$ cat src/rtl/johnson_decoder_monitor.sv
`default_nettype none
// +--------------------------------------------------------------------------+
// | Module      : johnson_decoder_monitor                                    |
// | Description : Samples a Johnson code, decodes it to a state index,       |
// |               tracks step direction and flags illegal codes / sequence   |
// |               errors with a saturating error counter.                    |
// | Revision    : 1.0 - initial release                                      |
// +--------------------------------------------------------------------------+
module johnson_decoder_monitor #(
   parameter int WIDTH = 4
) (
   input  logic                             clk,
   input  logic                             rst_n,
   input  logic                             en,
   input  logic                             clr_err,
   input  logic [WIDTH-1:0]                 jc_in,
   output logic [$clog2(2*WIDTH)-1:0]       idx,
   output logic                             idx_valid,
   output logic                             locked,
   output logic                             dir_down,
   output logic                             step_pulse,
   output logic                             wrap_pulse,
   output logic                             illegal_pulse,
   output logic                             seq_err_pulse,
   output logic [7:0]                       err_count
);

   localparam int IDXW = $clog2(2*WIDTH);
   localparam int c_NSTATES = 2*WIDTH;
   localparam logic [IDXW-1:0] c_LAST_IDX = IDXW'(2*WIDTH-1);

   typedef enum logic [1:0] {
      S_SEARCH  = 2'd0,
      S_ACQUIRE = 2'd1,
      S_LOCKED  = 2'd2
   } state_t;

   state_t          r_state, w_state_nxt;
   logic [IDXW-1:0] r_idx, w_idx_nxt;
   logic            r_idx_valid, w_idx_valid_nxt;
   logic            r_dir_down, w_dir_down_nxt;
   logic            r_step, w_step_nxt;
   logic            r_wrap, w_wrap_nxt;
   logic            r_illegal, w_illegal_nxt;
   logic            r_seq_err, w_seq_err_nxt;
   logic [7:0]      r_err_count, w_err_count_nxt;

   logic            w_legal;
   logic [IDXW-1:0] w_dec;
   logic [IDXW-1:0] w_idx_up, w_idx_down;
   logic            w_is_hold, w_is_up, w_is_down;

   // Johnson code for index k: k LSBs set for k<=W, else (k-W) LSBs clear
   function automatic logic [WIDTH-1:0] code_of(input int k);
      logic [WIDTH-1:0] c;
      for (int b = 0; b < WIDTH; b++) begin
         c[b] = (k <= WIDTH) ? (b < k) : (b >= k - WIDTH);
      end
      return c;
   endfunction

   // Decode the incoming code by matching against every legal pattern
   always_comb begin
      w_legal = 1'b0;
      w_dec   = '0;
      for (int k = 0; k < c_NSTATES; k++) begin
         if (jc_in == code_of(k)) begin
            w_legal = 1'b1;
            w_dec   = IDXW'(k);
         end
      end
   end

   // Neighbours of the last index, with explicit modulo-2W wrap
   always_comb begin
      w_idx_up   = (r_idx == c_LAST_IDX) ? '0 : r_idx + 1'b1;
      w_idx_down = (r_idx == '0) ? c_LAST_IDX : r_idx - 1'b1;
      w_is_hold  = (w_dec == r_idx);
      w_is_up    = (w_dec == w_idx_up);
      w_is_down  = (w_dec == w_idx_down);
   end

   // Next-state, next-output and error-count logic for one enabled sample
   always_comb begin
      w_state_nxt     = r_state;
      w_idx_nxt       = r_idx;
      w_idx_valid_nxt = r_idx_valid;
      w_dir_down_nxt  = r_dir_down;
      w_step_nxt      = 1'b0;
      w_wrap_nxt      = 1'b0;
      w_illegal_nxt   = 1'b0;
      w_seq_err_nxt   = 1'b0;
      if (en) begin
         if (!w_legal) begin
            // idx keeps the last legal value; only validity drops
            w_illegal_nxt   = 1'b1;
            w_idx_valid_nxt = 1'b0;
            w_state_nxt     = S_SEARCH;
         end else begin
            w_idx_nxt       = w_dec;
            w_idx_valid_nxt = 1'b1;
            case (r_state)
               S_SEARCH: begin
                  w_state_nxt = S_ACQUIRE;
               end
               S_ACQUIRE: begin
                  if (w_is_hold) begin
                     w_state_nxt = S_ACQUIRE;
                  end else if (w_is_up) begin
                     w_dir_down_nxt = 1'b0;
                     w_state_nxt    = S_LOCKED;
                  end else if (w_is_down) begin
                     w_dir_down_nxt = 1'b1;
                     w_state_nxt    = S_LOCKED;
                  end else begin
                     w_seq_err_nxt = 1'b1;
                  end
               end
               S_LOCKED: begin
                  if (w_is_hold) begin
                     w_state_nxt = S_LOCKED;
                  end else if ((!r_dir_down && w_is_up) || (r_dir_down && w_is_down)) begin
                     w_step_nxt = 1'b1;
                     w_wrap_nxt = r_dir_down ? (r_idx == '0) : (r_idx == c_LAST_IDX);
                  end else begin
                     w_seq_err_nxt = 1'b1;
                     w_state_nxt   = S_ACQUIRE;
                  end
               end
               default: begin
                  w_state_nxt = S_SEARCH;
               end
            endcase
         end
      end

      // Clear wins over a same-cycle error; count sticks at 255
      w_err_count_nxt = r_err_count;
      if (clr_err) begin
         w_err_count_nxt = '0;
      end else if ((w_illegal_nxt || w_seq_err_nxt) && (r_err_count != 8'hFF)) begin
         w_err_count_nxt = r_err_count + 8'd1;
      end
   end

   // State and output registers
   always_ff @(posedge clk or negedge rst_n) begin
      if (!rst_n) begin
         r_state     <= S_SEARCH;
         r_idx       <= '0;
         r_idx_valid <= 1'b0;
         r_dir_down  <= 1'b0;
         r_step      <= 1'b0;
         r_wrap      <= 1'b0;
         r_illegal   <= 1'b0;
         r_seq_err   <= 1'b0;
         r_err_count <= '0;
      end else begin
         r_state     <= w_state_nxt;
         r_idx       <= w_idx_nxt;
         r_idx_valid <= w_idx_valid_nxt;
         r_dir_down  <= w_dir_down_nxt;
         r_step      <= w_step_nxt;
         r_wrap      <= w_wrap_nxt;
         r_illegal   <= w_illegal_nxt;
         r_seq_err   <= w_seq_err_nxt;
         r_err_count <= w_err_count_nxt;
      end
   end

   assign idx           = r_idx;
   assign idx_valid     = r_idx_valid;
   assign locked        = (r_state == S_LOCKED);
   assign dir_down      = r_dir_down;
   assign step_pulse    = r_step;
   assign wrap_pulse    = r_wrap;
   assign illegal_pulse = r_illegal;
   assign seq_err_pulse = r_seq_err;
   assign err_count     = r_err_count;

endmodule
`default_nettype wire
$ cat config.mk
export PLATFORM = asap7
export DESIGN_NAME = johnson_decoder_monitor
export DESIGN_NICKNAME = d
export VERILOG_FILES = /design/src/rtl/johnson_decoder_monitor.sv
export SDC_FILE = /design/constraint.sdc
export NUM_CORES = 1
export LEC_CHECK = 0
export ABC_AREA = 1
export ABC_CLOCK_PERIOD_IN_PS = 609
export CORE_ASPECT_RATIO = 0.5
export CORE_MARGIN = 1
export CORE_UTILIZATION = 61
export CORNER = BC
export CTS_BUF_LIST = BUFx16f_ASAP7_75t_R
export CTS_CLUSTER_SIZE = 16
export DETAILED_ROUTE_END_ITERATION = 8
export DONT_BUFFER_PORTS = 1
export PLACE_DENSITY = 0.81
export SLEW_MARGIN = 20
export SYNTH_ARGS = -nofsm -noshare
export SYNTH_HDL_FRONTEND = slang
export SYNTH_SLANG_ARGS = --single-unit
$ cat constraint.sdc
# times in ps, capacitances in fF
create_clock -name clk -period 609 [get_ports clk]
set_input_delay 30.45 -clock clk [delete_from_list [all_inputs] [get_ports clk]]
set_output_delay 30.45 -clock clk [all_outputs]
set_load 1 [all_outputs]
==> reports/summary.txt <==
Comb power frac = 47.1%
Reg area = 7.20 µm²
first-pass GRT wire length = 727 µm
pwr dens = 7780 mW/mm²
cell mode on critical path = NOR2x2
Placed Cells incl. Taps = 248
layout cell share with drive strength beyond 1 = 21.2%
Psw = 91.6 µW
M2 WL = 144 µm
Slew Limit Fails = 0
DR iter-0 viols = 40
Arr. time, crit path = 288 ps
worst hold path type = input pin to register
P&R area growth vs syn = 7.20%
Seq pwr share = 22.9%
maxcap violations = 0
Die X = 11.3 µm
Final Cycle Share = 45.0%
I/O Buffers = 0
H-tree depth = 1
ANT cells = 0
VDD IR-drop max = 2.65 mV
DRT antenna net count = 0
Clock transition at path regs = 9 ps
Final WS setup = 335 ps
post-synthesis sequential area ratio = 27.6%
Final TNS setup = 0 ps
Peak Freq = 3.65 GHz
Initial Util = 65.8%
Avg Cell Area, Syn = 0.127 µm²
routed wire length = 415 µm
M4 routed WL = 39 µm
Via density = 6.66
Clk pwr share = 30.0%
unrepaired setup endpoints after global routing = no
Critical-path top delay cell = DFFASRHQNx1
crit path kind = register to register
count of mapped cells out of synthesis = 205
Multi-input gate area = 16.1 µm²
Nets = 231
clock tree buffer depth = 2
post-synthesis async set-or-reset flop share = 100%
Leakage = 0.0152 µW
Design Power = 218 µW
Worst Path Max Fanout = 7
# rows = 16
CP required = 623 ps
CTS Buf Count = 3
CP Capture Type = register
largest net degree at the start of global routing = 20
worst-skew pair later-pin latency = 29 ps
full die area = 74.6 µm²
M3 Wirelength = 214 µm
Remaining DRCs = 0
Hold Vio Cnt, Final = 0
Slew @ Worst Pin = 69.6 ps
Net Sw Frac = 42.1%
Worst Skew = 1.87 ps
fillers = 223
setup slack at placement = 337 ps
outcome = finished, final reports clean
hold slack = 5.67 ps
clk sinks = 19
internal power = 126 µW
wire per inst = 1.63 µm
critical path cell sequence = NAND2x1 -> XOR2x2 -> XOR2x2 -> NAND2x2 -> NOR2x2 -> NOR2x2 -> NAND2x2 -> AOI21x1 -> OAI21x1 -> OAI21x1 -> NOR2x2
Yosys reg bits = 19
core region area = 39.7 µm²
grt ovf = 0
RD Place Congestion = 0.526
GR Util All Layers = 7.55%
Largest stage delay, worst path = 65 ps
# IOs = 26
post-synthesis cell area = 26.1 µm²
Setup violations, final = 0
relative slew slack = 78.2%
CTS root buf = BUFx16f
CTS tree = done
Netlist cell types = 28
synth warn = 1
vias in the first global route = 1643
post-route minimum period = 274 ps
Post-DP HPWL = 337 µm
DR pass1 iterations = 4
Primary FF master, synth = DFFASRHQNx1
crit path launch type = register
final cell count without fillers = 254
Die Span Y = 6.63 µm
Vias = 1691
post_cts resized = 0
flip-flops by register name, indices dropped and copies added, names as in the netlist:
signal,count
dir_down,1
seq_err_pulse,1
idx,3
idx_valid,1
err_count,8
r_state,2
step_pulse,1
wrap_pulse,1
illegal_pulse,1
cell type report:
type,count,area share [%]
Clock inverter,1,0.208
Timing Repair Buffer,2,0.521
Inverter,36,6.30
Tap cell,32,3.33
Tie cell,19,2.97
Clock buffer,3,3.44
Multi-Input combinational cell,142,57.5
Sequential cell,19,25.7
worst paths after layout:
path,startpoint,end,slack [ps],cells past startpoint
hold reg to reg,err_count[7],err_count[7],40,1
setup / recovery,idx[0],err_count[0],335,11
hold / removal,en,illegal_pulse,6,1
max in group asynchronous,rst_n,err_count[2],584,1
setup reg to reg,idx[0],err_count[0],335,11
min in group asynchronous,rst_n,idx[1],6,1
kinds of logic after synthesis:
family	count (synthesis)	share of synthesized area (%)
AOI/OAI and AO/OA	45	18.7
xor gates and xnor gates	15	9.27
buffers and inverters	43	10.6
DFF	19	27.6
other	1	0.168
and+or+nand+nor	82	33.7
power by group through the flow:
| stage | Sequential (µW) | Clock, µW | Combinational, µW |
|---|---|---|---|
| after floorplan | 47.4 | 0 | 102 |
| after global routing | 50.4 | 67.4 | 107 |
| after CTS | 49.7 | 65.4 | 103 |
| after global placement | 50.0 | 0 | 100 |
| final | 49.8 | 65.3 | 103 |
| after detailed placement | 50.1 | 0 | 101 |
routing by layer:
layer,global-route usage [%],share of wire [%],up-vias
M5,2.04,4.1,0
M6,0,0,0
M3,16.3,52,84
M7,0,0,-
M1,-,-,656
M2,16.2,35,933
M4,2.13,9.4,18
Yosys cell counts (5+ instances only):
cell	number	area share (%)
NAND2x2	6	3.4
AO21x1	11	3.7
NAND3x1	11	6.8
AOI21x1	9	4.0
DFFASRHQNx1	19	28
INVx1	29	4.9
NOR2x2	5	2.8
OAI21x1	20	8.9
AND3x1	8	2.7
NOR2x1	20	6.7
XOR2x2	12	7.4
NAND2x1	24	8.0
worst max-delay path: cells and delay by family, from the launching register on:
family,cells,cell delay [ps]
compound gates,3,64
xor+xnor,2,57
flops,1,65
simple gates,6,70
stage by stage:
step	area [µm²]	util, %
global route	28.0	70.6
global placement	26.8	67.6
detailed placement	26.8	67.6
CTS	28.0	70.6
finish	28.0	70.6
floorplan	26.9	-
cells in the final DEF (no fill, tap or decap):
cell type	instances
AND3x1	8
OAI21x1	20
NOR2x1	20
INVx5	1
TIEHIx1	19
OA211x2	2
INVx3	1
NAND2x1	24
NOR2x2	5
AOI21x1	9
NAND3x1	11
INVx1	29
NOR3x1	2
BUFx2	2
INVx2	5
AO21x1	11
XNOR2x2	2
OA21x2	3
DFFASRHQNx1	19
BUFx16f	3
AND2x2	4
XNOR2x1	1
XOR2x2	12
OR4x1	2
INVx4	1
NAND2x2	6
repair_timing:
item,in CTS,in global routing
hold buffers,2,0
endpoints found under the setup margin,0,0
setup buffers,0,0
hold endpoints to repair,21,0
(Power assumes the default switching activity.)
